===== src/rtl/fetch_queue.sv =====
// fetch_queue: instruction fetch stage with a small {pc, instruction} FIFO.
// Owns the fetch PC and drives the instruction memory every cycle. The
// memory returns its word combinationally, and that word is captured together
// with the PC of the fetch. Decode drains the FIFO over a valid/ready
// handshake. A redirect flushes every queued entry and restarts fetch at the
// new, word-aligned PC.
// Optional build macro FETCH_QUEUE_PERF_EN adds the fetch and flush event
// counters fetch_count_o and flush_count_o.
module fetch_queue #(
  parameter int                AWIDTH    = 32,
  parameter int                DWIDTH    = 32,
  parameter logic [AWIDTH-1:0] BASE_ADDR = 32'h0100_0000,
  parameter int                DEPTH     = 4
) (
  input  logic              clk,
  input  logic              rst,
  output logic [AWIDTH-1:0] imem_addr_o,
  output logic              imem_read_en_o,
  input  logic [DWIDTH-1:0] imem_data_i,
  input  logic              redirect_i,
  input  logic [AWIDTH-1:0] redirect_pc_i,
  output logic              insn_valid_o,
  input  logic              insn_ready_i,
  output logic [DWIDTH-1:0] insn_o,
  output logic [AWIDTH-1:0] pc_o
`ifdef FETCH_QUEUE_PERF_EN
  ,
  output logic [31:0]       fetch_count_o,
  output logic [31:0]       flush_count_o
`endif
);

  localparam int PTR_W = (DEPTH > 1) ? $clog2(DEPTH) : 1;
  localparam int CNT_W = $clog2(DEPTH + 1);

  localparam logic [PTR_W-1:0]  PTR_ONE = PTR_W'(1);
  localparam logic [CNT_W-1:0]  CNT_ONE = CNT_W'(1);
  localparam logic [CNT_W-1:0]  CNT_MAX = CNT_W'(DEPTH);
  localparam logic [AWIDTH-1:0] PC_STEP = AWIDTH'(4);

  // Control state
  logic [AWIDTH-1:0] fetch_pc;
  logic [PTR_W-1:0]  rd_ptr;
  logic [PTR_W-1:0]  wr_ptr;
  logic [CNT_W-1:0]  count;

  // Entry storage; never reset, the count qualifies what is readable
  logic [AWIDTH-1:0] pc_mem   [DEPTH];
  logic [DWIDTH-1:0] insn_mem [DEPTH];

  logic full;
  logic empty;
  logic push;
  logic pop;

  // Instructions are word aligned, so the low two redirect bits are dropped
  logic unused_redirect_lo;
  assign unused_redirect_lo = ^redirect_pc_i[1:0];

  // Queue status and handshake qualification
  always_comb begin
    full  = (count == CNT_MAX);
    empty = (count == '0);
    // A full queue blocks fetch even if decode pops this cycle (no bypass)
    push  = !rst && !redirect_i && !full;
    // Redirect wins over the handshake: the head shown that cycle is dropped
    pop   = !empty && insn_ready_i && !redirect_i;
  end

  // Memory interface: the address always follows the fetch PC
  always_comb begin
    imem_addr_o    = fetch_pc;
    imem_read_en_o = push;
  end

  // Head presentation, built only from registered state
  always_comb begin
    insn_valid_o = !empty;
    insn_o       = '0;
    pc_o         = '0;
    if (!empty) begin
      insn_o = insn_mem[rd_ptr];
      pc_o   = pc_mem[rd_ptr];
    end
  end

  // Fetch PC, pointers and occupancy; reset beats redirect, redirect beats traffic
  always_ff @(posedge clk) begin
    if (rst) begin
      fetch_pc <= BASE_ADDR;
      rd_ptr   <= '0;
      wr_ptr   <= '0;
      count    <= '0;
    end else if (redirect_i) begin
      fetch_pc <= {redirect_pc_i[AWIDTH-1:2], 2'b00};
      rd_ptr   <= '0;
      wr_ptr   <= '0;
      count    <= '0;
    end else begin
      if (push) begin
        wr_ptr   <= wr_ptr + PTR_ONE;
        // Wraps modulo 2^AWIDTH, so the last word rolls over to address 0
        fetch_pc <= fetch_pc + PC_STEP;
      end
      if (pop) begin
        rd_ptr <= rd_ptr + PTR_ONE;
      end
      case ({push, pop})
        2'b10:   count <= count + CNT_ONE;
        2'b01:   count <= count - CNT_ONE;
        default: count <= count;
      endcase
    end
  end

  // Capture the fetched word alongside the PC it came from
  always_ff @(posedge clk) begin
    if (push) begin
      pc_mem[wr_ptr]   <= fetch_pc;
      insn_mem[wr_ptr] <= imem_data_i;
    end
  end

`ifdef FETCH_QUEUE_PERF_EN
  logic [31:0] fetch_count;
  logic [31:0] flush_count;

  // Event counters: one per fetched word, one per redirect cycle out of reset
  always_ff @(posedge clk) begin
    if (rst) begin
      fetch_count <= '0;
      flush_count <= '0;
    end else begin
      if (push) begin
        fetch_count <= fetch_count + 32'd1;
      end
      if (redirect_i) begin
        flush_count <= flush_count + 32'd1;
      end
    end
  end

  assign fetch_count_o = fetch_count;
  assign flush_count_o = flush_count;
`endif

endmodule

===== config.mk =====
export PLATFORM = ihp-sg13g2
export DESIGN_NAME = fetch_queue
export DESIGN_NICKNAME = d
export VERILOG_FILES = /design/src/rtl/fetch_queue.sv
export SDC_FILE = /design/constraint.sdc
export NUM_CORES = 1
export LEC_CHECK = 0
export BUFFER_PORTS_ARGS = -buffer_cell sg13g2_buf_2
export CAP_MARGIN = 10
export CORE_MARGIN = 22
export CORE_UTILIZATION = 58
export CTS_CLUSTER_DIAMETER = 60
export DETAILED_ROUTE_END_ITERATION = 10
export HOLD_SLACK_MARGIN = 0.15
export PLACE_DENSITY = 0.79
export SYNTH_ARGS = -nofsm -noshare
export SYNTH_HDL_FRONTEND = slang
export SYNTH_SLANG_ARGS = --single-unit

===== constraint.sdc =====
create_clock -name clk -period 1.9 [get_ports clk]
set_input_delay 0 -clock clk [delete_from_list [all_inputs] [get_ports clk]]
set_output_delay 0 -clock clk [all_outputs]
set_load 0.02 [all_outputs]

==> impl_metrics.csv, run 1 <==
group,metric,value,unit
outcome,status,"complete, no violations",
cts,numCtsBuffers,46,
yosys,syn_area,25000,sq um
cts,clock_latency,300,ps
sta,period_share,0.8846,
job,drv_cap,0,
floorplanning,die_w,251.6,microns
yosys,yosysMostFrequentCell,"dfrbpq_1",
detailed_routing,postRouteAntennaNets,0,
sta,fmaxAchievable,595.0,MHz
floorplanning,initial_utilization,0.5905,
place,post-dp-hpwl,34560,microns
cts,clkTransAtPathRegs,30,ps
sta,worstMarginPinSlew,424.1,ps
detailed_routing,drt-initial-drc-count,378,
power,leakage,938.6,nW
detailed_routing,route.metal3.wl,20100,microns
yosys,seq_area_frac_synth,0.5625,
place,numPortBuffers,159,
yosys,synth_common_cells,"287 x dfrbpq_1, 227 x mux2_1, 66 x nor2b_1",
cts,cts-root-buf,"buf_8",
yosys,synth_seq_cells,287,
place,place_inst,1470,
min_path,hold_path.class,"in2reg",
global_route,antenna_found_initial,0,
worst_setup_path,r2r_setup_slack,220,ps
floorplanning,core_area,42330,sq um
detailed_routing,drc_errors,0,
detailed_routing,vias_per_cell,5.612,
final_layout,fin_nets,1658,
cts,cts_tree,"built",
yosys,synth.distinct_cells,37,
yosys,yosysWarnings,1,
worst_setup_path,endpoint_kind,"flip-flop",
sta,finalClockSkew,6.650,ps
floorplanning,die_area,63300,sq um
detailed_routing,routed_wl,46650,microns
detailed_routing,metal4_length,465,microns
detailed_routing,first_pass_iters,4,
sta,slew_viol_final,0,
yosys,synth-main-ff-cell,"dfrbpq_1",
floorplanning,die_y,251.6,microns
yosys,yosys.area.top_type_share,0.5625,
final_layout,syn_to_final_growth,25.83,%
worst_setup_path,critPathKind,"reg2reg",
floorplanning,nWellTaps,0,
sta,whs,232.9,ps
global_route,grt_pass1_vias,9928,
floorplanning,io_pins,166,
power,power,0.01642,W
worst_setup_path,crit_family,"buffers and inverters",
sta,setup_viol,0,
power,p_per_area,522.0,nW/um^2
sta,slew_headroom,0.8308,
global_route,overflow,0,
yosys,synth_area_leader_cell,"dfrbpq_1",
worst_setup_path,critPathRequiredTime,2080,ps
floorplanning,std_cell_rows,54,
detailed_routing,vias,8957,
detailed_routing,wl_metal2,26080,microns
place,place.gp.congestion,0.5283,
power,ir_drop,0.01061,V
yosys,ys_top_cells_by_area,"dfrbpq_1 56%, mux2_1 16%, mux4_1 9.5%",
global_route,grt_usage,0.09764,
global_route,grt_pass1_wl,71500,microns
sta,timing.final.hold_violations,0,
worst_setup_path,path_buf_inv,3,
worst_setup_path,slowest_delay,300,ps
final_layout,num_antenna_cells,0,
yosys,syn_avg_cell_area,24.82,sq um
worst_setup_path,cp_max_fo,8,
sta,min_period,1681,ps
sta,rsz0062_at_grt,"false",
detailed_routing,wl_per_cell,29.23,microns
cts,cts_sinks,287,
final_layout,final_cells,1596,
cts,clk_path_buf_depth,3,
sta,fin_setup_tns,0,ps
worst_setup_path,crit_arrival,1860,ps
cts,ctsHtreeMaxLevel,3,
worst_setup_path,cp_slowest_cell,"buf_1",
sta,drv_fanout,0,
worst_setup_path,crit_chain,"nor2_1, a21o_1, inv_2, nand3b_1, buf_2, buf_1, mux2_1",
detailed_routing,highest_layer,"Metal5",
final_layout,final_layout_size_suffix_gt1_frac,0.1617,
yosys,syn_inst,1007,
worst_setup_path,worst_setup_path_start_kind,"flip-flop",
global_route,grt_start_max_net_pins,9,
## per-layer routing
metal,vias to the layer above,GRT usage
Metal1,4789,-
Metal2,4067,0.2515
Metal3,99,0.1498
Metal4,2,0.0003500
Metal5,-,0
## final cells by class
type / instances / area (sq um)
repair buffers: 352 / 3560
clock buffers: 49 / 2027
fillers: 1604 / 10880
flip-flops and latches: 287 / 14060
tie cells: 291 / 2112
multi-input cells: 595 / 9564
clock inverters: 5 / 34.47
inverters: 17 / 94.35
## placed cells by master, fill, tap and decap left out, types with 19 or more instances in the layout
| master | netlist | layout |
|---|---|---|
| dfrbpq_1 | 287 | 287 |
| a21oi_1 | 20 | 20 |
| tiehi | 1 | 287 |
| buf_2 | 19 | 185 |
| nor3_1 | 20 | 19 |
| inv_1 | 16 | 19 |
| nor2b_1 | 66 | 66 |
| dlygate4sd3_1 | 0 | 72 |
| nor2_1 | 30 | 30 |
| buf_16 | 1 | 40 |
| o21ai_1 | 37 | 37 |
| mux2_1 | 227 | 227 |
| buf_1 | 42 | 94 |
| nand2_1 | 38 | 38 |
| mux4_1 | 62 | 62 |
## final timing paths
path                                   to  cells after the start                    start
max             insn_mem[2][21]$_DFFE_PP_                      7    count[0]$_SDFFE_PP0P_
min          imem_addr_o[31]$_SDFFE_PP0P_                      3                      rst
max reg2reg     insn_mem[2][21]$_DFFE_PP_                      7    count[0]$_SDFFE_PP0P_
min reg2reg       pc_mem[1][31]$_DFFE_PP_                      2  pc_mem[1][31]$_DFFE_PP_
## stage by stage
| stage | utilization | worst slack, ps | area, sq um |
|---|---|---|---|
| finish | 0.7431 | 219.2 | 31450 |
| global route | 0.7431 | 96.13 | 31450 |
| CTS | 0.7429 | 112.9 | 31440 |
| detailed placement | 0.6664 | 239.3 | 28210 |
| global placement | 0.6664 | 313.8 | 28210 |
| floorplan | - | 375.9 | 27090 |
## sequential cells by signal, summed over array words and instances, names as in the netlist, named ones only
name and flops:
wr_ptr 2, count 3, imem_addr_o 30, rd_ptr 2
pc_mem 120, insn_mem 128
## repair_timing
action	CTS	global route
hold buffers	72	0
setup buffers	0	0
resized for setup	0	1
endpoints found under the hold margin	167	0
endpoints found under the setup margin	0	21
## worst reg2reg max path, stage delays in order, from the launching register on
cell and delay [ps]:
dfrbpq_1 250, nor2_1 180, a21o_1 250, inv_2 130
nand3b_1 80, buf_2 140, buf_1 300, mux2_1 240
## where the power goes
part | internal (W) | switching [W]
logic | 0.000965 | 0.000617
registers | 0.00933 | 0.000330
clock network | 0.00341 | 0.00176
## cell families after synthesis
kind of cell | Yosys count | share of synthesized area
simple gates | 222 | 0.08609
buf+inv | 123 | 0.05459
compound gates | 70 | 0.02795
other cells | 2 | 0.0005807
xor+xnor | 10 | 0.005807
flops | 287 | 0.5625
mux | 293 | 0.2625
No activity file was read; power rests on OpenSTA's default activity.
==> inputs of run 2 (changes only) <==
==> constraint.sdc (replaced) <==
create_clock -name clk -period 1.9 [get_ports clk]
set_input_delay 0 -clock clk [delete_from_list [all_inputs] [get_ports clk]]
set_output_delay 0 -clock clk [all_outputs]
set_load 0.01 [all_outputs]
==> run 2 against run 1 <==
Effect of this change:
- clock skew fell by 2.7 ps
- routed wire length barely moved
- global-route usage rose by 0.072 points
- largest cell class unchanged
- combinational power fell by 3%
- critical endpoint is now imem_addr_o[13]$_SDFFE_PP0P_
- first-iteration DRC count rose by 3.4%
- register-to-register slack got worse by 140 ps
- cell count rose by 0.56%
- total power barely moved
- cell area rose by 0.32%
- critical path depth rose by 1
==> impl_metrics.csv, run 2 (synthesis gave the netlist of run 1 again) <==
group,metric,value,unit
outcome,status,"complete, no violations",
worst_setup_path,endpoint_kind,"flip-flop",
worst_setup_path,reg2regPathDepth,8,
final_layout,layout_commonest_cell,"tiehi",
cts,cts-root-buf,"buf_8",
power,p_per_area,520.0,nW/um^2
detailed_routing,wl_per_cell,29.07,microns
global_route,grt_usage,0.09837,
sta,worst_slack,80.34,ps
cts,clkTransAtPathRegs,30,ps
worst_setup_path,path_buf_inv,3,
worst_setup_path,regToRegEndpoint,"imem_addr_o[13]$_SDFFE_PP0P_",
final_layout,num_antenna_cells,0,
final_layout,seqCellArea,14060,sq um
place,place_inst,1470,
sta,worstMarginPinSlew,445.2,ps
sta,timing.final.hold_violations,0,
floorplanning,core_area,42330,sq um
final_layout,final_cells,1605,
global_route,overflow,0,
worst_setup_path,crit_arrival,2000,ps
min_path,hp-start,"rst",
cts,numCtsBuffers,47,
worst_setup_path,r2r_setup_slack,80,ps
global_route,grt_start_max_net_pins,9,
detailed_routing,postRouteAntennaNets,0,
global_route,grt_pass1_vias,10083,
detailed_routing,routed_wl,46660,microns
worst_setup_path,slowest_delay,380,ps
final_layout,fin_nets,1665,
power,ir_drop,0.01075,V
final_layout,fill_cells,1642,
cts,ctsHtreeMaxLevel,3,
cts,clock_latency,300,ps
worst_setup_path,crit_top_cell,"buf_1",
floorplanning,die_y,251.6,microns
sta,slew_viol_final,0,
worst_setup_path,worst_setup_path_start_kind,"flip-flop",
floorplanning,die_area,63300,sq um
floorplanning,std_cell_rows,54,
place,place.gp.congestion,0.5279,
floorplanning,nWellTaps,0,
power,leakage,926.3,nW
sta,finalClockSkew,3.943,ps
min_path,whs_path_depth,3,
detailed_routing,metal4_length,728,microns
cts,cts_sinks,287,
worst_setup_path,crit_family,"buffers and inverters",
final_layout,final_layout_size_suffix_gt1_frac,0.1626,
final_layout,largest_reg_flops,128,
sta,fmaxAchievable,549.6,MHz
final_layout,multi_input_area,9556,sq um
worst_setup_path,critPathRequiredTime,2080,ps
final_layout,syn_to_final_growth,26.23,%
detailed_routing,drc_errors,0,
detailed_routing,drt-initial-drc-count,391,
global_route,metal3_usage,0.1523,
worst_setup_path,critPathKind,"reg2reg",
cts,clk_path_buf_depth,3,
detailed_routing,route.metal3.wl,19850,microns
detailed_routing,wl_metal2,26070,microns
place,pre_cts_ws,267.2,ps
global_route,globalRoutemetal4Util,0.001470,
cts,cts_tree,"built",
worst_setup_path,r2r-start,"imem_addr_o[3]$_SDFFE_PP0P_",
floorplanning,io_pins,166,
detailed_routing,first_pass_iters,4,
detailed_routing,vias,9012,
sta,slew_headroom,0.8224,
sta,setup_viol,0,
sta,min_period,1820,ps
final_layout,finish.utilization,0.7454,
sta,drv_fanout,0,
worst_setup_path,cp_slowest_cell,"dlygate4sd3_1",
global_route,grt_pass1_wl,72410,microns
final_layout,final_cell_mix,"287 x tiehi, 286 x dfrbpq_1, 227 x mux2_1, 183 x buf_2, 98 x buf_1",
global_route,top_usage_layer,"Metal2",
global_route,use_metal2,0.2505,
sta,period_share,0.9577,
floorplanning,initial_utilization,0.5905,
final_layout,largest_register,"insn_mem",
min_path,hold_path.class,"in2reg",
detailed_routing,vias_per_cell,5.615,
global_route,antenna_found_initial,0,
job,drv_cap,0,
sta,fin_setup_tns,0,ps
floorplanning,die_w,251.6,microns
place,post-dp-hpwl,33930,microns
worst_setup_path,cp_max_fo,6,
min_path,min_to,"imem_addr_o[31]$_SDFFE_PP0P_",
place,numPortBuffers,159,
worst_setup_path,crit_chain,"nand4_1, buf_1, nor4_2, buf_1, nand3_1, a221oi_1, nor3_1, dlygate4sd3_1",
[run 2: changes by cell type in the layout (fill, tap and decap cells not counted), moves of 2 or more]
cell / delta
buf_1: +4
dlygate4sd3_1: +3
inv_2: +3
buf_2: -2
buf_4: +2
[run 2: per-stage QoR]
step	hold WS (ps)	total power (W)	cell area [sq um]
floorplan	109.9	0.01069	27090
global placement	180.4	0.01106	28200
detailed placement	178.1	0.01113	28200
CTS	227.4	0.01644	31530
global route	242.9	0.01687	31550
finish	265.7	0.01641	31550
[run 2: layer usage]
metal | vias to the layer above | part of all wire
Metal3 | 129 | 0.43
Metal5 | - | 0
Metal2 | 4083 | 0.56
Metal4 | 0 | 0.016
Metal1 | 4800 | -
[run 2: area by class of cell]
type / instances / area share
repair buffers: 358 / 0.1149
tie cells: 291 / 0.06694
clock inverters: 7 / 0.001610
flip-flops and latches: 287 / 0.4457
multi-input cells: 595 / 0.3029
inverters: 17 / 0.002990
clock buffers: 50 / 0.06498
[run 2: worst reg2reg max path, delay by kind of cell (launching register included)]
kind | cells | stage delay [ps]
buffers and inverters | 3 | 680
AOI/OAI and AO/OA | 1 | 190
DFF | 1 | 260
and+or+nand+nor | 4 | 590
[run 2: what timing repair did]
action                                  CTS  global route
hold endpoints to repair                165             0
gates resized for setup                   0             1
hold buffers                             75             0
endpoints found under the setup margin    0             2
setup buffers                             0             3
[run 2: report_power, final]
part           total, W  internal [W]  switching, W
logic           0.00153      0.000965      0.000561
clock network   0.00522       0.00345       0.00176
registers       0.00966       0.00933      0.000330
[run 2: how the worst max path moves through the flow]
stage | startpoint | endpoint | depth (start not counted)
final | imem_addr_o[3]$_SDFFE_PP0P_ | imem_addr_o[13]$_SDFFE_PP0P_ | 8
after global routing | imem_addr_o[3]$_SDFFE_PP0P_ | imem_addr_o[13]$_SDFFE_PP0P_ | 8
after CTS | imem_addr_o[5]$_SDFFE_PP0P_ | imem_addr_o[15]$_SDFFE_PP0P_ | 7
after floorplan | imem_addr_o[8]$_SDFFE_PP0P_ | imem_addr_o[22]$_SDFFE_PP0P_ | 8
after detailed placement | imem_addr_o[5]$_SDFFE_PP0P_ | imem_addr_o[28]$_SDFFE_PP0P_ | 6
after global placement | imem_addr_o[5]$_SDFFE_PP0P_ | imem_addr_o[28]$_SDFFE_PP0P_ | 6
==> inputs of run 3 (changes only) <==
--- a/config.mk
+++ b/config.mk
@@ -5,6 +5,7 @@
 export SDC_FILE = /design/constraint.sdc
 export NUM_CORES = 1
 export LEC_CHECK = 0
+export ABC_AREA = 1
 export BUFFER_PORTS_ARGS = -buffer_cell sg13g2_buf_2
 export CAP_MARGIN = 10
 export CORE_MARGIN = 22
@@ -13,6 +14,7 @@
 export DETAILED_ROUTE_END_ITERATION = 10
 export HOLD_SLACK_MARGIN = 0.15
 export PLACE_DENSITY = 0.79
+export REMOVE_ABC_BUFFERS = 1
 export SYNTH_ARGS = -nofsm -noshare
 export SYNTH_HDL_FRONTEND = slang
 export SYNTH_SLANG_ARGS = --single-unit
==> run 3 against run 2 <==
Effect of this change:
- the flow now finishes with violations (negative setup slack)
- via count is 42% higher
- largest cell class unchanged
- highest routed layer unchanged
- clock power is 2% higher
- hold slack worse by 5.6 ps
- sequential power is 7.0% lower
- combinational power is 33% lower
- first-iteration DRC count is 87% higher
- sequential share of layout area is 1.8 points lower
- total power is 6.6% lower
- cell area is 4.3% higher
- critical path type unchanged
- register-to-register slack worse by 490 ps
- non-clock buffer count is 110 higher
- utilization is 3.0 points higher
==> impl_metrics.csv, run 3 <==
group,metric,value,unit
sta,min_period,2313,ps
worst_setup_path,path_buf_inv,3,
worst_setup_path,critPathKind,"reg2reg",
sta,worstMarginPinSlew,250.3,ps
yosys,yosys.area.top_type_share,0.5582,
detailed_routing,vias,12820,
worst_setup_path,crit_family,"simple AND/OR/NAND/NOR gates",
floorplanning,die_area,63700,sq um
worst_setup_path,r2r_setup_slack,-410,ps
yosys,synth_seq_cells,287,
final_layout,fin_nets,2384,
yosys,syn_area,25190,sq um
power,intPower,0.01281,W
global_route,grt_pass1_vias,13165,
power,leakage,816.0,nW
place,place.gp.congestion,0.5542,
cts,cts_sinks,287,
cts,ctsHtreeMaxLevel,3,
final_layout,finish.utilization,0.7758,
yosys,yosysWarnings,1,
min_path,hp-start,"rst",
cts,cts-root-buf,"buf_8",
cts,clk_path_buf_depth,3,
power,p_per_area,465.8,nW/um^2
detailed_routing,wl_per_cell,23.62,microns
power,power_frac_seq,0.586,
worst_setup_path,worst_setup_path_start_kind,"flip-flop",
worst_setup_path,slowest_delay,190,ps
sta,timing.final.hold_violations,0,
sta,slew_headroom,0.9002,
floorplanning,die_y,252.4,microns
final_layout,final_layout_size_suffix_gt1_frac,0.1059,
global_route,grt_usage,0.1123,
place,post-dp-hpwl,40320,microns
yosys,syn_inst,1632,
yosys,syn_avg_cell_area,15.43,sq um
worst_setup_path,cp_slowest_cell,"dfrbpq_2",
floorplanning,nWellTaps,0,
job,drv_cap,0,
global_route,antenna_found_initial,0,
sta,setup_viol,11,
worst_setup_path,crit_chain,"nand2_2, nor3_2, nand4_1, buf_2, nor3_2, nand4_1, buf_4, nor3_2, nand4_1, nor3_2, nand3_1, nor3_2, nand3_1, buf_4, nor3_2, nand3_1, nand3_1, nand2_1, a21oi_2",
global_route,grt_start_max_net_pins,9,
yosys,ys_top_cells_by_area,"dfrbpq_1 56%, o21ai_1 12%, nand2_1 8.4%",
detailed_routing,postRouteAntennaNets,0,
sta,drv_fanout,0,
yosys,synth.distinct_cells,26,
sta,fmaxAchievable,432.4,MHz
detailed_routing,routed_wl,54870,microns
cts,clock_latency,300,ps
floorplanning,core_area,42420,sq um
sta,period_share,1.217,
yosys,yosysMostFrequentCell,"o21ai_1",
worst_setup_path,endpoint_kind,"flip-flop",
yosys,synth_area_leader_cell,"dfrbpq_1",
min_path,hold_path.class,"in2reg",
place,numPortBuffers,159,
final_layout,largest_reg_flops,128,
power,power,0.01533,W
final_layout,final_cell_mix,"337 x o21ai_1, 293 x nand2_1, 287 x tiehi, 283 x dfrbpq_1, 228 x buf_1",
detailed_routing,drc_errors,0,
yosys,synth_common_cells,"337 x o21ai_1, 293 x nand2_1, 287 x dfrbpq_1",
global_route,grt_pass1_wl,87000,microns
cts,cts_tree,"built",
sta,finalClockSkew,8.913,ps
detailed_routing,first_pass_iters,4,
outcome,violations,"negative setup slack",
power,power_switching,0.002518,W
worst_setup_path,crit_top_cell,"nor3_2",
final_layout,syn_to_final_growth,30.68,%
power,ir_drop,0.01122,V
detailed_routing,vias_per_cell,5.519,
detailed_routing,drt-initial-drc-count,733,
sta,worst_slack,-412.6,ps
floorplanning,initial_utilization,0.5937,
yosys,seq_area_frac_synth,0.5582,
global_route,overflow,0,
power,switching_share,0.1642,
sta,slew_viol_final,0,
worst_setup_path,critPathRequiredTime,2080,ps
power,combinationalPowerShare,0.067,
worst_setup_path,cp_max_fo,4,
final_layout,num_antenna_cells,0,
worst_setup_path,reg2regPathDepth,19,
final_layout,largest_register,"insn_mem",
min_path,whs_path_depth,3,
yosys,synth-main-ff-cell,"dfrbpq_1",
outcome,status,"finished with violations",
power,clkPwrFrac,0.347,
worst_setup_path,r2r-start,"imem_addr_o[2]$_SDFFE_PP0P_",
min_path,min_to,"imem_addr_o[28]$_SDFFE_PP0P_",
cts,numCtsBuffers,47,
final_layout,layout_commonest_cell,"o21ai_1",
worst_setup_path,crit_arrival,2490,ps
floorplanning,die_w,252.4,microns
worst_setup_path,regToRegEndpoint,"imem_addr_o[31]$_SDFFE_PP0P_",
floorplanning,io_pins,166,
sta,rsz0062_at_grt,"true",
cts,clkTransAtPathRegs,30,ps
floorplanning,std_cell_rows,54,
## run 3: changes by cell type in the layout (fill, tap and decap cells not counted), sizes merged, moves of 122 or more
| cell | delta |
|---|---|
| mux2 | -231 |
| inv | +122 |
| a21oi | +146 |
| nand2b | +132 |
| nand2 | +256 |
| o21ai | +300 |
## run 3: per-stage QoR
stage	setup TNS (ps)	hold WS [ps]	setup slack, ps	area [sq um]	instances
2_1_floorplan	-558070	49.90	-1944	26390	1799
3_3_place_gp	-774.8	192.4	-190.3	29440	2173
3_5_place_dp	-1475	197.4	-286.4	29440	2173
4_1_cts	-3239	247.0	-287.4	33090	2352
5_1_grt	-4544	244.4	-568.6	32910	2323
6_report	-2573	260.2	-412.6	32910	2323
## run 3: logic make-up after synthesis
kind of cell / count (synthesis) / synth area share
AND/OR/NAND/NOR: 543 / 0.1756
AO/OA/AOI/OAI: 524 / 0.1922
flip-flops: 287 / 0.5582
buffers and inverters: 264 / 0.06649
XOR/XNOR: 12 / 0.006916
other: 2 / 0.0005763
## run 3: layer usage
metal	global-route usage	vias to the layer above	wire length [microns]
Metal1	-	6694	-
Metal2	0.2854	5800	29280
Metal3	0.1696	326	23240
Metal4	0.007737	0	2345
Metal5	0	-	0
## run 3: timing repair
action                                 in CTS  in global routing
setup endpoints to repair                   8                 44
pin swaps                                   2                  8
setup buffers                              55                  5
resized for setup                           8                  7
hold buffers                               68                  0
endpoints found under the hold margin     167                  0
## run 3: layout make-up
type,instances,area (sq um)
Clock buffer,52,2097
Clock inverter,4,29.03
Fill cell,1807,9511
Inverter,142,785.6
Multi-Input combinational cell,1079,9449
Sequential cell,287,14070
Tie cell,291,2112
Timing Repair Buffer,468,4373
## run 3: power groups by stage
stage | Sequential (W) | Combinational [W] | Clock, W
after floorplan | 0.00899 | 0.000622 | 0
after global placement | 0.00902 | 0.000882 | 0
after detailed placement | 0.00904 | 0.000914 | 0
after CTS | 0.00898 | 0.00101 | 0.00534
after global routing | 0.00901 | 0.00116 | 0.00557
final | 0.00898 | 0.00103 | 0.00532
## run 3: how the worst max path moves through the flow
stage	from	to	slack [ps]	cells past startpoint
5_1_grt	imem_addr_o[2]$_SDFFE_PP0P_	imem_addr_o[31]$_SDFFE_PP0P_	-570	20
6_report	imem_addr_o[2]$_SDFFE_PP0P_	imem_addr_o[31]$_SDFFE_PP0P_	-410	19
3_5_place_dp	imem_addr_o[3]$_SDFFE_PP0P_	imem_addr_o[28]$_SDFFE_PP0P_	-290	17
2_1_floorplan	count[0]$_SDFFE_PP0P_	insn_mem[3][0]$_DFFE_PP_	-1940	6
4_1_cts	imem_addr_o[3]$_SDFFE_PP0P_	imem_addr_o[31]$_SDFFE_PP0P_	-290	18
3_3_place_gp	imem_addr_o[3]$_SDFFE_PP0P_	imem_addr_o[31]$_SDFFE_PP0P_	-190	19
## run 3: worst reg2reg max path: stages, from the launching register on
cell and delay [ps]:
dfrbpq_2 190, nand2_2 70, nor3_2 120, nand4_1 130, buf_2 120, nor3_2 100, nand4_1 110, buf_4 120
nor3_2 90, nand4_1 160, nor3_2 120, nand3_1 130, nor3_2 110, nand3_1 90, buf_4 110, nor3_2 130
nand3_1 110, nand3_1 60, nand2_1 60, a21oi_2 60
